--- src/rtl/fpu_pkg.sv ---
// Shared FP16 constants and FSM state encoding for the FPU datapath blocks.
// FPU_DIV_ROUND_EN selects 13 quotient bits (guard bit) instead of 12.
package fpu_pkg;

   localparam int EXP_W  = 5;
   localparam int MANT_W = 10;
   localparam int BIAS   = 15;

   localparam logic [15:0] QNAN    = 16'h7E00;
   localparam logic [15:0] POS_INF = 16'h7C00;
   localparam logic [15:0] NEG_INF = 16'hFC00;

`ifdef FPU_DIV_ROUND_EN
   localparam int QBITS = 13;
`else
   localparam int QBITS = 12;
`endif

   localparam logic [2:0] ST_IDLE      = 3'd0;
   localparam logic [2:0] ST_DECODE    = 3'd1;
   localparam logic [2:0] ST_DIVIDE    = 3'd2;
   localparam logic [2:0] ST_NORMALIZE = 3'd3;
   localparam logic [2:0] ST_PACK      = 3'd4;

   typedef enum logic [2:0] {
      IDLE      = ST_IDLE,
      DECODE    = ST_DECODE,
      DIVIDE    = ST_DIVIDE,
      NORMALIZE = ST_NORMALIZE,
      PACK      = ST_PACK
   } fpu_state_t;

endpackage

--- src/rtl/fpu_fp16_classify.sv ---
// Combinational FP16 field decode and classification; denormals flush to zero.
module fpu_fp16_classify
   import fpu_pkg::*;
(
   input  logic [15:0]       word,
   output logic              sign,
   output logic [EXP_W-1:0]  exp_field,
   output logic [MANT_W:0]   frac,
   output logic              is_nan,
   output logic              is_inf,
   output logic              is_zero
);

   logic exp_ones;
   logic exp_zeros;
   logic mant_nz;

   assign exp_ones  = &word[14:10];
   assign exp_zeros = ~|word[14:10];
   assign mant_nz   = |word[9:0];

   assign sign      = word[15];
   assign exp_field = word[14:10];
   assign frac      = exp_zeros ? '0 : {1'b1, word[9:0]};
   assign is_nan    = exp_ones & mant_nz;
   assign is_inf    = exp_ones & ~mant_nz;
   assign is_zero   = exp_zeros;

endmodule

--- src/rtl/fpu_div_iterative.sv ---
// FP16 divider: restoring radix-2 mantissa division, one quotient bit per cycle.
// Define FPU_DIV_ROUND_EN for round-to-nearest-even (one extra iteration).
module fpu_div_iterative
   import fpu_pkg::*;
(
   input  logic        clk,
   input  logic        rst_n,
   input  logic        valid_in,
   input  logic [15:0] a,
   input  logic [15:0] b,
   output logic        busy,
   output logic        valid_out,
   output logic [15:0] result
);

   fpu_state_t state, state_next;

   logic [15:0]       a_reg, b_reg;
   logic [MANT_W+1:0] rem_reg;
   logic [MANT_W:0]   divisor_reg;
   logic [QBITS-1:0]  q_reg;
   logic [3:0]        cnt_reg;
   logic signed [6:0] exp_raw_reg, exp_reg;
   logic [MANT_W-1:0] mant_reg;
   logic              sign_reg, nan_case_reg, inf_case_reg, zero_case_reg;

   logic              sa, sb, nan_a, nan_b, inf_a, inf_b, zero_a, zero_b;
   logic [EXP_W-1:0]  ea, eb;
   logic [MANT_W:0]   fa, fb;

   fpu_fp16_classify u_cls_a (.word(a_reg), .sign(sa), .exp_field(ea), .frac(fa),
                              .is_nan(nan_a), .is_inf(inf_a), .is_zero(zero_a));
   fpu_fp16_classify u_cls_b (.word(b_reg), .sign(sb), .exp_field(eb), .frac(fb),
                              .is_nan(nan_b), .is_inf(inf_b), .is_zero(zero_b));

   logic signed [6:0] exp_raw_calc;
   assign exp_raw_calc = 7'({2'b00, ea}) - 7'({2'b00, eb}) + 7'(BIAS);

   // Trial subtraction carries one extra bit so its MSB is the borrow.
   logic [MANT_W+2:0] trial;
   logic              trial_ok;
   logic [MANT_W+1:0] rem_kept;
   assign trial    = {1'b0, rem_reg} - {2'b00, divisor_reg};
   assign trial_ok = ~trial[MANT_W+2];
   assign rem_kept = trial_ok ? trial[MANT_W+1:0] : rem_reg;

   logic [MANT_W-1:0] norm_mant;
   logic signed [6:0] norm_exp;

`ifdef FPU_DIV_ROUND_EN
   logic              q_hi, guard, sticky, round_up;
   logic [MANT_W-1:0] mant_t;
   logic [MANT_W:0]   mant_sum;
   logic signed [6:0] exp_t;
   assign q_hi      = q_reg[12];
   assign mant_t    = q_hi ? q_reg[11:2] : q_reg[10:1];
   assign guard     = q_hi ? q_reg[1] : q_reg[0];
   assign sticky    = (q_hi & q_reg[0]) | (|rem_reg);
   assign round_up  = guard & (sticky | mant_t[0]);
   assign mant_sum  = {1'b0, mant_t} + 11'(round_up);
   assign exp_t     = q_hi ? exp_raw_reg : exp_raw_reg - 7'sd1;
   assign norm_exp  = exp_t + 7'(mant_sum[MANT_W]);
   assign norm_mant = mant_sum[MANT_W-1:0];
`else
   assign norm_mant = q_reg[11] ? q_reg[10:1] : q_reg[9:0];
   assign norm_exp  = q_reg[11] ? exp_raw_reg : exp_raw_reg - 7'sd1;
`endif

   logic [15:0] pack_word;
   always_comb begin
      pack_word = {sign_reg, exp_reg[4:0], mant_reg};
      if (nan_case_reg)           pack_word = QNAN;
      else if (inf_case_reg)      pack_word = {sign_reg, 5'h1F, 10'h000};
      else if (zero_case_reg)     pack_word = {sign_reg, 15'h0000};
      else if (exp_reg >= 7'sd31) pack_word = {sign_reg, 5'h1F, 10'h000};
      else if (exp_reg <= 7'sd0)  pack_word = {sign_reg, 15'h0000};
   end

   always_ff @(posedge clk or negedge rst_n) begin
      if (!rst_n) state <= IDLE;
      else        state <= state_next;
   end

   always_comb begin
      state_next = state;
      case (state)
         IDLE:      if (valid_in) state_next = DECODE;
         DECODE:    state_next = DIVIDE;
         DIVIDE:    if (cnt_reg == 4'(QBITS - 1)) state_next = NORMALIZE;
         NORMALIZE: state_next = PACK;
         PACK:      state_next = IDLE;
         default:   state_next = IDLE;
      endcase
   end

   assign busy = (state != IDLE);

   always_ff @(posedge clk) begin
      case (state)
         IDLE: begin
            if (valid_in) begin
               a_reg <= a;
               b_reg <= b;
            end
         end
         DECODE: begin
            rem_reg       <= {1'b0, fa};
            divisor_reg   <= fb;
            q_reg         <= '0;
            cnt_reg       <= '0;
            sign_reg      <= sa ^ sb;
            exp_raw_reg   <= exp_raw_calc;
            nan_case_reg  <= nan_a | nan_b | (zero_a & zero_b) | (inf_a & inf_b);
            inf_case_reg  <= inf_a | zero_b;
            zero_case_reg <= zero_a | inf_b;
         end
         DIVIDE: begin
            rem_reg <= {rem_kept[MANT_W:0], 1'b0};
            q_reg   <= {q_reg[QBITS-2:0], trial_ok};
            cnt_reg <= cnt_reg + 4'd1;
         end
         NORMALIZE: begin
            mant_reg <= norm_mant;
            exp_reg  <= norm_exp;
         end
         default: ;
      endcase
   end

   always_ff @(posedge clk or negedge rst_n) begin
      if (!rst_n) begin
         valid_out <= 1'b0;
         result    <= 16'h0000;
      end else begin
         valid_out <= 1'b0;
         if (state == PACK) begin
            valid_out <= 1'b1;
            result    <= pack_word;
         end
      end
   end

endmodule

--- config.mk ---
export PLATFORM = ihp-sg13g2
export DESIGN_NAME = fpu_div_iterative
export DESIGN_NICKNAME = d
export VERILOG_FILES = /design/src/rtl/fpu_pkg.sv /design/src/rtl/fpu_fp16_classify.sv /design/src/rtl/fpu_div_iterative.sv
export SDC_FILE = /design/constraint.sdc
export NUM_CORES = 1
export LEC_CHECK = 0
export BUFFER_PORTS_ARGS = -buffer_cell sg13g2_buf_1
export CAP_MARGIN = 30
export CELL_PAD_IN_SITES_DETAIL_PLACEMENT = 0
export CELL_PAD_IN_SITES_GLOBAL_PLACEMENT = 2
export CORE_UTILIZATION = 39
export CTS_BUF_LIST = sg13g2_buf_8
export CTS_CLUSTER_DIAMETER = 150
export DETAILED_ROUTE_END_ITERATION = 6
export PLACE_DENSITY_LB_ADDON = 0.1
export RECOVER_POWER = 50
export SYNTH_ARGS = -nofsm -noshare
export SYNTH_HDL_FRONTEND = slang
export SYNTH_SLANG_ARGS = --single-unit
--- constraint.sdc ---
create_clock -name clk -period 2.1 [get_ports clk]
set_clock_uncertainty 0.2 [all_clocks]
set_input_delay 0.105 -clock clk [delete_from_list [all_inputs] [get_ports clk]]
set_output_delay 0.105 -clock clk [all_outputs]
set_load 0.05 [all_outputs]
## Word-level counts from Yosys, hierarchy flattened

Cells that the tools add are included.
Widths: inputs -> output; s select.

| word-level totals | value |
|---|---|
| input port bits | 35 |
| memories | 0 |
| latch bits | 0 |
| RAM bits | 0 |
| ROM bits | 0 |
| flip-flop bits (word level) | 119 |

| cells by class | value |
|---|---|
| divide/modulo/power cells | 0 |
| $add $sub $neg | 5 |
| reduce and logical (&&, ||, !) cells | 13 |
| bitwise logic cells | 15 |
| mux-type cells | 17 |
| equality and inequality tests | 7 |
| $lt $le $gt $ge | 2 |
| shifts and indexed selects | 0 |
| multipliers | 0 |

Operators by type and width:

| cell | count |
|---|---|
| $mux 15 | 4 |
| $pmux 12 s2 | 2 |
| $mux 11 | 3 |
| $reduce_or 10->1 | 2 |
| $mux 16 | 1 |
| $sub 12x11->13 | 1 |
| $pmux 3 s4 | 1 |
| $mux 10 | 1 |
| $reduce_and 5->1 | 2 |
| $reduce_or 5->1 | 2 |
| $pmux 4 s2 | 1 |
| $add 6x5->7 const B | 1 |
| $ge 7x6->1 const B | 1 |
| $le 7x1->1 const B | 1 |
| $mux 7 | 1 |
| $sub 7x2->7 const B | 1 |
| $and 1x1->1 | 6 |
| $eq 3x2->1 const B | 2 |
| $mux 3 | 2 |
| $sub 5x5->6 | 1 |
| $or 1x1->1 | 5 |
| $add 4x1->4 const B | 1 |
| $eq 4x4->1 const B | 1 |
| $ne 2x2->1 const B | 2 |
| other kinds (10) | 14 |

## Depth between registers and ports, before layout

Gate-level depths: netlist (run 1).

| depth | value |
|---|---|
| depth in word-level cells | 6 |
| mapped depth | 11 |
| depth with buffers taken out | 8 |

## By module

Synthesis (run 1) repeated with hierarchy kept, for this count alone.

| second synthesis, totals | value |
|---|---|
| cell total of the unflattened synthesis | 639 |
| area total of the unflattened synthesis | 11078.0 µm² |

Modules (own cells, without submodules):

| module | sequential area each (µm²) | cells an instance | area each (µm²) | instances |
|---|---|---|---|---|
| fpu_div_iterative | 5829.7 | 583 | 10533.7 | 1 |
| fpu_fp16_classify | 0.0 | 28 | 272.2 | 2 |

## Least setup slack after synthesis (run 1)

Ideal clock, no wire load.

| path | value |
|---|---|
| kind | register to register |
| from | register rem_reg[5] |
| to | register rem_reg[9] |
| clock period less this slack | 1677 ps |
| path slack | 423 ps |
| cell stages (with the launch flop) | 12 |
| data arrival time | 1348 ps |
| library setup time | 128 ps |
| path buffers | 3 |
| data required time | 1772 ps |
| path through | dfrbpq_1 -> buf_8 -> nand2b_1 -> nor2_1 -> a221oi_1 -> buf_8 -> and2_1 -> a221oi_1 -> buf_4 -> nor4_1 -> xnor2_1 -> a21oi_1 |

| between the ends | value |
|---|---|
| word-level cells in the longest chain between the ends | 3 |

RTL lines:

| what | line | source |
|---|---|---|
| from (decl) | fpu_div_iterative.sv:19 | `logic [MANT_W+1:0] rem_reg;` |
| from (signal assigned) | fpu_div_iterative.sv:107 | `rem_reg <= {1'b0, fa};` |
| from (signal assigned) | fpu_div_iterative.sv:118 | `rem_reg <= {rem_kept[MANT_W:0], 1'b0};` |
| $sub 12x11->13 | fpu_div_iterative.sv:43 | `assign trial = {1'b0, rem_reg} - {2'b00, divisor_reg};` |
| $mux 11 | fpu_div_iterative.sv:45 | `assign rem_kept = trial_ok ? trial[MANT_W+1:0] : rem_reg;` |
| $pmux 12 s2 | fpu_div_iterative.sv:99 | `case (state)` |

No other way between the ends.
A chain may end at the register's enable or synchronous reset.

## Final worst setup path (run 1)

| path | value |
|---|---|
| from | register rem_reg[0] |
| to | register rem_reg[3] |

The elaborated chain is that of the path after synthesis.

==> results.md, run 1 <==
* # fillers at between 1,500 and 2,000
* TritonCTS clock tree: built
* Warnings from Yosys at 1
* DRC viols at 0
* Top FF cell, synth: dfrbpq_1
* Placement Cell Area at 11,900 sq um
* Switching share of total power at between 20% and 30%
* Routability cong. at about 0.5
* Post-Route WL at slightly below 20,000 microns
* Horiz. Die Dim at just over 200 microns
* Setup repair after global routing missed its margin: no
* Count of inserted tapcells at 0
* H-tree depth at 5
* Final clock period utilization by the worst path at approximately 90%
* Yosys top cell by area: dfrbpq_1
* Detail-routed via count per cell at approximately 5.6
* Worst-case headroom to the max-slew limit at around four fifths
* Aggregate global routing overflow at 0
* Largest fanout on the critical path at 6
* Nets@finish at around 910
* Internal power contribution at between 7 and 8 mW
* Routed wirelength normalized by instance count at 22.3 microns
* Sequential share of power at a little under half
* Sw power at just under 3 mW
* Worst path arrival time at 1.87 ns
* I/O pin count at 53
* Post-route cell area at approximately 14,000 sq um
* Number of max-slew violations in the final report at 0
* Violated checks: max-fanout violations
* Top cell type's share of synthesized area at between 50% and 60%
* Total leakage power at 914 nW
* Layout area overhead at 25.8%
* Number of CTS-inserted buffers at between 40 and 50
* Vias in the first global route at a little over 5,000
* Shortest period the worst path allows at between 1.5 and 2 ns
* Maximum number of pins on one net before global-route repair at 17
* F_max at roughly 0.53 GHz
* TritonCTS sink count at 119
* Die outline height at slightly above 200 microns
* Power density normalized to cell area at 762 nW/um^2
* Setup violators final at 0
* Buffer type at the clock tree root: buf_8
* Initial antenna violation count at 0
* Total via count in the routed design at a little under 5,000
* Worst skew pair latency at 0.30 ns
* Core region area at 27,100 sq um
* Outcome: complete, but fails checks
* CP required at between 2 and 2.5 ns
* Placed wire-length estimate after detailed placement at about 15,000 microns
* Total iterations of the first detailed-routing run at 4
* Proportion of power drawn by the clock network at about a quarter
* Worst hold-check path type: reg2reg
* Initial DRC count at 215
* Global router's overall resource usage at under 10%
* Die Area at approximately 41,000 sq um
* Layout cell share with drive strength beyond 1 at under 10%
* Actual slew at the worst max-slew pin at ~0.46 ns
* Wire length of the first global-routing pass at between 30,000 and 40,000 microns
* Worst ir drop on vdd at approximately 7.3 mV
* Critical path startpoint category: flip-flop
* Critical path class: reg2reg
* Register bit count reported by yosys at around 120
* Max-fanout violation count at 1
* Syn Inst Count at 634
* Cells taking the most area after synthesis: dfrbpq_1, mux2_1, o21ai_1, a21oi_1, a22oi_1
* Effective utilization at floorplan at 40.2%
* Type of destination of the critical path: flip-flop
* Combinational group share of total power at 28.2%
* Max Root-Sink Buffers at 3
* Count of buffers inserted at the top-level ports at 52
* Number of max-cap violations at 0
* Sequential share of the synthesized area at 53.6%
* Antenna cells at 0
* Final hold vios at 0
* Std-Cell Rows at 43
* Antenna-violating nets left at 0
* Cell Area, Synth at around 11,000 sq um
* Aggregate negative setup slack at 0 ns
* Leading cell type in the layout, fill and taps excluded: dfrbpq_1
* Cts repair resizes at 0
* Clk slew on worst S/H paths at approximately 0.02 ns
* Most used cells in the layout excluding fill and tap cells: dfrbpq_1, tiehi, buf_1
* Average footprint of a synthesized cell at 17.1 sq um
* Count of cell types in the netlist at 35
[metrics by stage]
stage | total power, mW | setup WS, ns | utilization, % | cells | hold slack [ns]
4_1_cts | 10.5 | 0.198 | 50.5 | 880 | 0.0843
5_1_grt | 11.1 | 0.0482 | 50.5 | 880 | 0.100
3_3_place_gp | 7.86 | 0.234 | 44.0 | 788 | 0.0713
6_report | 10.4 | 0.204 | 50.5 | 880 | 0.0830
3_5_place_dp | 7.94 | 0.207 | 44.0 | 788 | 0.0786
2_1_floorplan | 7.25 | 0.423 | - | 732 | 0.00201
[what timing repair did]
item / 4_1_cts / 5_1_grt
endpoints found under the hold margin: 38 / 0
setup buffers: 0 / 0
hold buffers: 34 / 0
[final cells by class]
class | instances | area [sq um] | share of cell area (%)
inverters | 58 | 318 | 2.32
tie cells | 99 | 719 | 5.25
clock buffers | 49 | 1160 | 8.45
flip-flops and latches | 119 | 5830 | 42.6
clock inverters | 9 | 49.0 | 0.358
repair buffers | 134 | 1280 | 9.38
multi-input cells | 412 | 4330 | 31.6
[synthesized netlist by cell type (2+ instances only)]
master	number
nand3_1	23
nor2b_1	23
mux2_1	34
or2_1	2
or4_1	2
or2_2	3
nor4_1	9
nor2_1	17
xnor2_1	21
buf_8	3
or3_1	2
xor2_1	4
buf_4	3
and4_1	2
buf_1	38
inv_1	57
nor3_1	14
dfrbpq_1	119
a21oi_1	41
and2_1	17
o21ai_1	67
a21o_1	6
nand2_1	43
and3_1	4
a22oi_1	29
nand2b_1	23
nand3b_1	2
a221oi_1	14
nand4_1	6
[power by group through the flow]
stage	clock network (mW)	registers, mW	logic (mW)
6_report	2.49	5.00	2.94
5_1_grt	2.66	5.11	3.29
2_1_floorplan	0	4.89	2.37
3_5_place_dp	0	5.04	2.90
3_3_place_gp	0	5.01	2.85
4_1_cts	2.54	5.02	2.96
[cells by family after synthesis]
kind of cell | count (synthesis) | synth area share (%)
AND/OR/NAND/NOR | 196 | 16.3
AO/OA/AOI/OAI | 157 | 14.5
flip-flops | 119 | 53.6
buffers and inverters | 102 | 6.51
multiplexers | 34 | 5.68
XOR/XNOR | 25 | 3.34
other | 1 | 0.0668
[critical path, cell delays in order, from the launching register on]
cell      delay, ns
dfrbpq_1       0.19
nand2b_2       0.13
a21o_1         0.12
a221oi_1       0.19
o21ai_1        0.14
a221oi_1       0.36
buf_2          0.19
nor3_1         0.06
xnor2_1        0.10
a21oi_1        0.08
[path summary, 6_finish.rpt]
check	start	endpoint	slack, ns	cells past startpoint
setup reg to reg	rem_reg[0]	rem_reg[3]	0.20	9
setup / recovery	rem_reg[0]	rem_reg[3]	0.20	9
max in group asynchronous	rst_n	result[11]	1.11	3
min in group asynchronous	rst_n	result[15]	0.29	2
hold reg to reg	sign_reg	sign_reg	0.08	2
hold / removal	sign_reg	sign_reg	0.08	2
[routing by layer]
layer / global-route usage (%) / vias up / routed length [microns]
Metal1: - / 2664 / -
Metal2: 16.4 / 2156 / 10600
Metal3: 10.6 / 64 / 8730
Metal4: 0.0541 / 0 / 314
Metal5: 0 / - / 0
Note: power is estimated with default switching activity, not from simulation.
==> inputs of run 2 (changes only) <==
--- a/config.mk
+++ b/config.mk
@@ -13,6 +13,7 @@
 export CTS_BUF_LIST = sg13g2_buf_8
 export CTS_CLUSTER_DIAMETER = 150
 export DETAILED_ROUTE_END_ITERATION = 6
+export GPL_TIMING_DRIVEN = 0
 export PLACE_DENSITY_LB_ADDON = 0.1
 export RECOVER_POWER = 50
 export SYNTH_ARGS = -nofsm -noshare
==> results.md, run 2 (synthesis results as in run 1) <==
* Wire length of the first global-routing pass at 32,900 microns (+3.4%)
* Initial antenna violation count at 0 (unchanged)
* CP required at 2.08 ns (about the same)
* Core region area at 27,100 sq um (unchanged)
* Critical path startpoint category: flip-flop
* Vias in the first global route at 5,203 (+1.2%)
* Die Area at 40,800 sq um (unchanged)
* Detail-routed via count per cell at 5.44 (-2.1%)
* Total iterations of the first detailed-routing run at 4 (unchanged)
* Worst hold-check path type: reg2reg
* Largest fanout on the critical path at 8 (+2)
* Clk slew on worst S/H paths at 0.02 ns (about the same)
* Nets@finish at 942 (+3.7%)
* Worst skew pair latency at 0.30 ns (about the same)
* Horiz. Die Dim at 202 microns (unchanged)
* Number of max-cap violations at 0 (unchanged)
* TritonCTS sink count at 119 (unchanged)
* Worst path top cell family by delay: simple AND/OR/NAND/NOR gates
* Type of destination of the critical path: flip-flop
* Outcome: complete, but fails checks
* Power density normalized to cell area at 763 nW/um^2 (about the same)
* Die outline height at 202 microns (unchanged)
* Final core utilization at 51.8% (+1.3 points)
* Worst hold slack after final layout at 0.0806 ns (-0.00246 ns)
* Antenna-violating nets left at 0 (unchanged)
* Final Power at 10.7 mW (+2.6%)
* Effective utilization at floorplan at 40.2% (unchanged)
* Initial DRC count at 207 (-3.7%)
* Internal power contribution at 7.64 mW (+2.3%)
* Maximum number of pins on one net before global-route repair at 17 (unchanged)
* Layout area overhead at 29.0%
* Routability cong. at 0.505 (-0.36%)
* Sequential share of power at 45.7% (-2.2 points)
* Final clock period utilization by the worst path at 93.3% (+3.0 points)
* Max-fanout violation count at 1 (unchanged)
* Global router's overall resource usage at 6.87% (+0.25 points)
* Antenna cells at 0 (unchanged)
* Slowest library cell on the worst path: a221oi_1
* DRC viols at 0 (unchanged)
* Count of buffers inserted at the top-level ports at 52 (unchanged)
* Number of max-slew violations in the final report at 0 (unchanged)
* Aggregate global routing overflow at 0 (unchanged)
* Number of buffer and inverter instances along the worst setup path at 5 (+4)
* Switching share of total power at 28.6% (+0.17 points)
* Count of inserted tapcells at 0 (unchanged)
* Buffer type at the clock tree root: buf_8
* Worst ir drop on vdd at 30.1 mV (+310%)
* Shortest period the worst path allows at 1.96 ns (+0.0632 ns)
* Std-Cell Rows at 43 (unchanged)
* Number of CTS-inserted buffers at 49 (unchanged)
* Setup repair after global routing missed its margin: no
* Layout cell share with drive strength beyond 1 at 7.44% (+0.85 points)
* Worst path arrival time at 1.94 ns (+0.07 ns)
* TritonCTS clock tree: built
* H-tree depth at 5 (unchanged)
* Leading cell type in the layout, fill and taps excluded: buf_1
* Violated checks: max-fanout violations
* Max Root-Sink Buffers at 3 (unchanged)
* Actual slew at the worst max-slew pin at 0.321 ns (-0.135 ns)
* Placed wire-length estimate after detailed placement at 15,900 microns (+7.1%)
* I/O pin count at 53 (unchanged)
* Combinational group share of total power at 30.7% (+2.5 points)
* Most used cells in the layout excluding fill and tap cells: buf_1, dfrbpq_1, tiehi
* Slowest cell delay on critical path at 0.20 ns (-0.16 ns)
* Sw power at 3.06 mW (+3.2%)
* Worst-case headroom to the max-slew limit at 87.2% (+5.4 points)
* Most common cell type on the critical path: buf_4
* Critical path class: reg2reg
* Setup violators final at 0 (unchanged)
* Routed wirelength normalized by instance count at 22.7 microns (+2.0%)
* Proportion of power drawn by the clock network at 23.5% (-0.4 points)
* F_max at 0.510 GHz (-3.2%)
* Cell-by-cell trace of the critical path: buf_8, buf_4, nor2b_2, o21ai_1, a221oi_1, buf_8, and2_1, a221oi_1, buf_4, buf_4, or2_2, or4_1, nand3_1
* Final hold vios at 0 (unchanged)
* Post-Route WL at 20,800 microns (+5.9%)
* Aggregate negative setup slack at 0 ns (unchanged)
* Total leakage power at 896 nW (-1.9%)
* Total via count in the routed design at 4,968 (+1.7%)
run 2: worst register-to-register path: stages, from the launching register on:
cell and delay, ns:
dfrbpq_1 0.19, buf_8 0.08, buf_4 0.10, nor2b_2 0.11, o21ai_1 0.06, a221oi_1 0.20
buf_8 0.13, and2_1 0.09, a221oi_1 0.09, buf_4 0.12, buf_4 0.10, or2_2 0.15
or4_1 0.19, nand3_1 0.04
run 2: worst paths after layout:
path | start | endpoint | slack (ns) | depth (start not counted)
setup / recovery | rem_reg[6] | rem_reg[10] | 0.14 | 13
hold / removal | result[15] | result[15] | 0.08 | 2
setup reg to reg | rem_reg[6] | rem_reg[10] | 0.14 | 13
hold reg to reg | result[15] | result[15] | 0.08 | 2
max in group asynchronous | rst_n | result[9] | 1.02 | 4
min in group asynchronous | rst_n | state[1] | 0.37 | 3
run 2: power by group through the flow:
stage          combinational [mW]  sequential (mW)  clock, mW
6_report                     3.29             4.89       2.52
5_1_grt                      3.67             4.99       2.67
4_1_cts                      3.28             4.91       2.55
3_5_place_dp                 3.21             4.93          0
3_3_place_gp                 3.05             4.90          0
2_1_floorplan                2.37             4.89          0
run 2: timing repair:
item                                    4_1_cts  5_1_grt
gates resized for setup                       3        3
endpoints found under the setup margin        7        8
pin swaps                                     2        2
setup buffers                                 0        5
hold endpoints to repair                     34        0
hold buffers                                 34        0
run 2: final cells by class:
cell class                      count  area (sq um)
Buffer                             44           390
Multi-Input combinational cell    412          4340
Clock inverter                      9          49.0
Tie cell                           99           719
Sequential cell                   119          5830
Fill cell                        1567         13000
Clock buffer                       49          1160
Inverter                           58           318
Timing Repair Buffer              124          1220
run 2: through the flow:
stage	instance area, sq um	worst slack (ns)	instances
floorplan	11600	0.423	732
global placement	12000	0.214	784
detailed placement	12200	-0.0757	817
CTS	14000	0.0378	909
global route	14000	0.0236	914
finish	14000	0.141	914
run 2: layer usage:
layer	share of wire, %	vias up	wire (microns)	GRT usage (%)
Metal1	-	2733	-	-
Metal2	53	2184	10900	16.2
Metal3	46	51	9590	11.7
Metal4	1.2	0	255	0.0866
Metal5	0	-	0	0
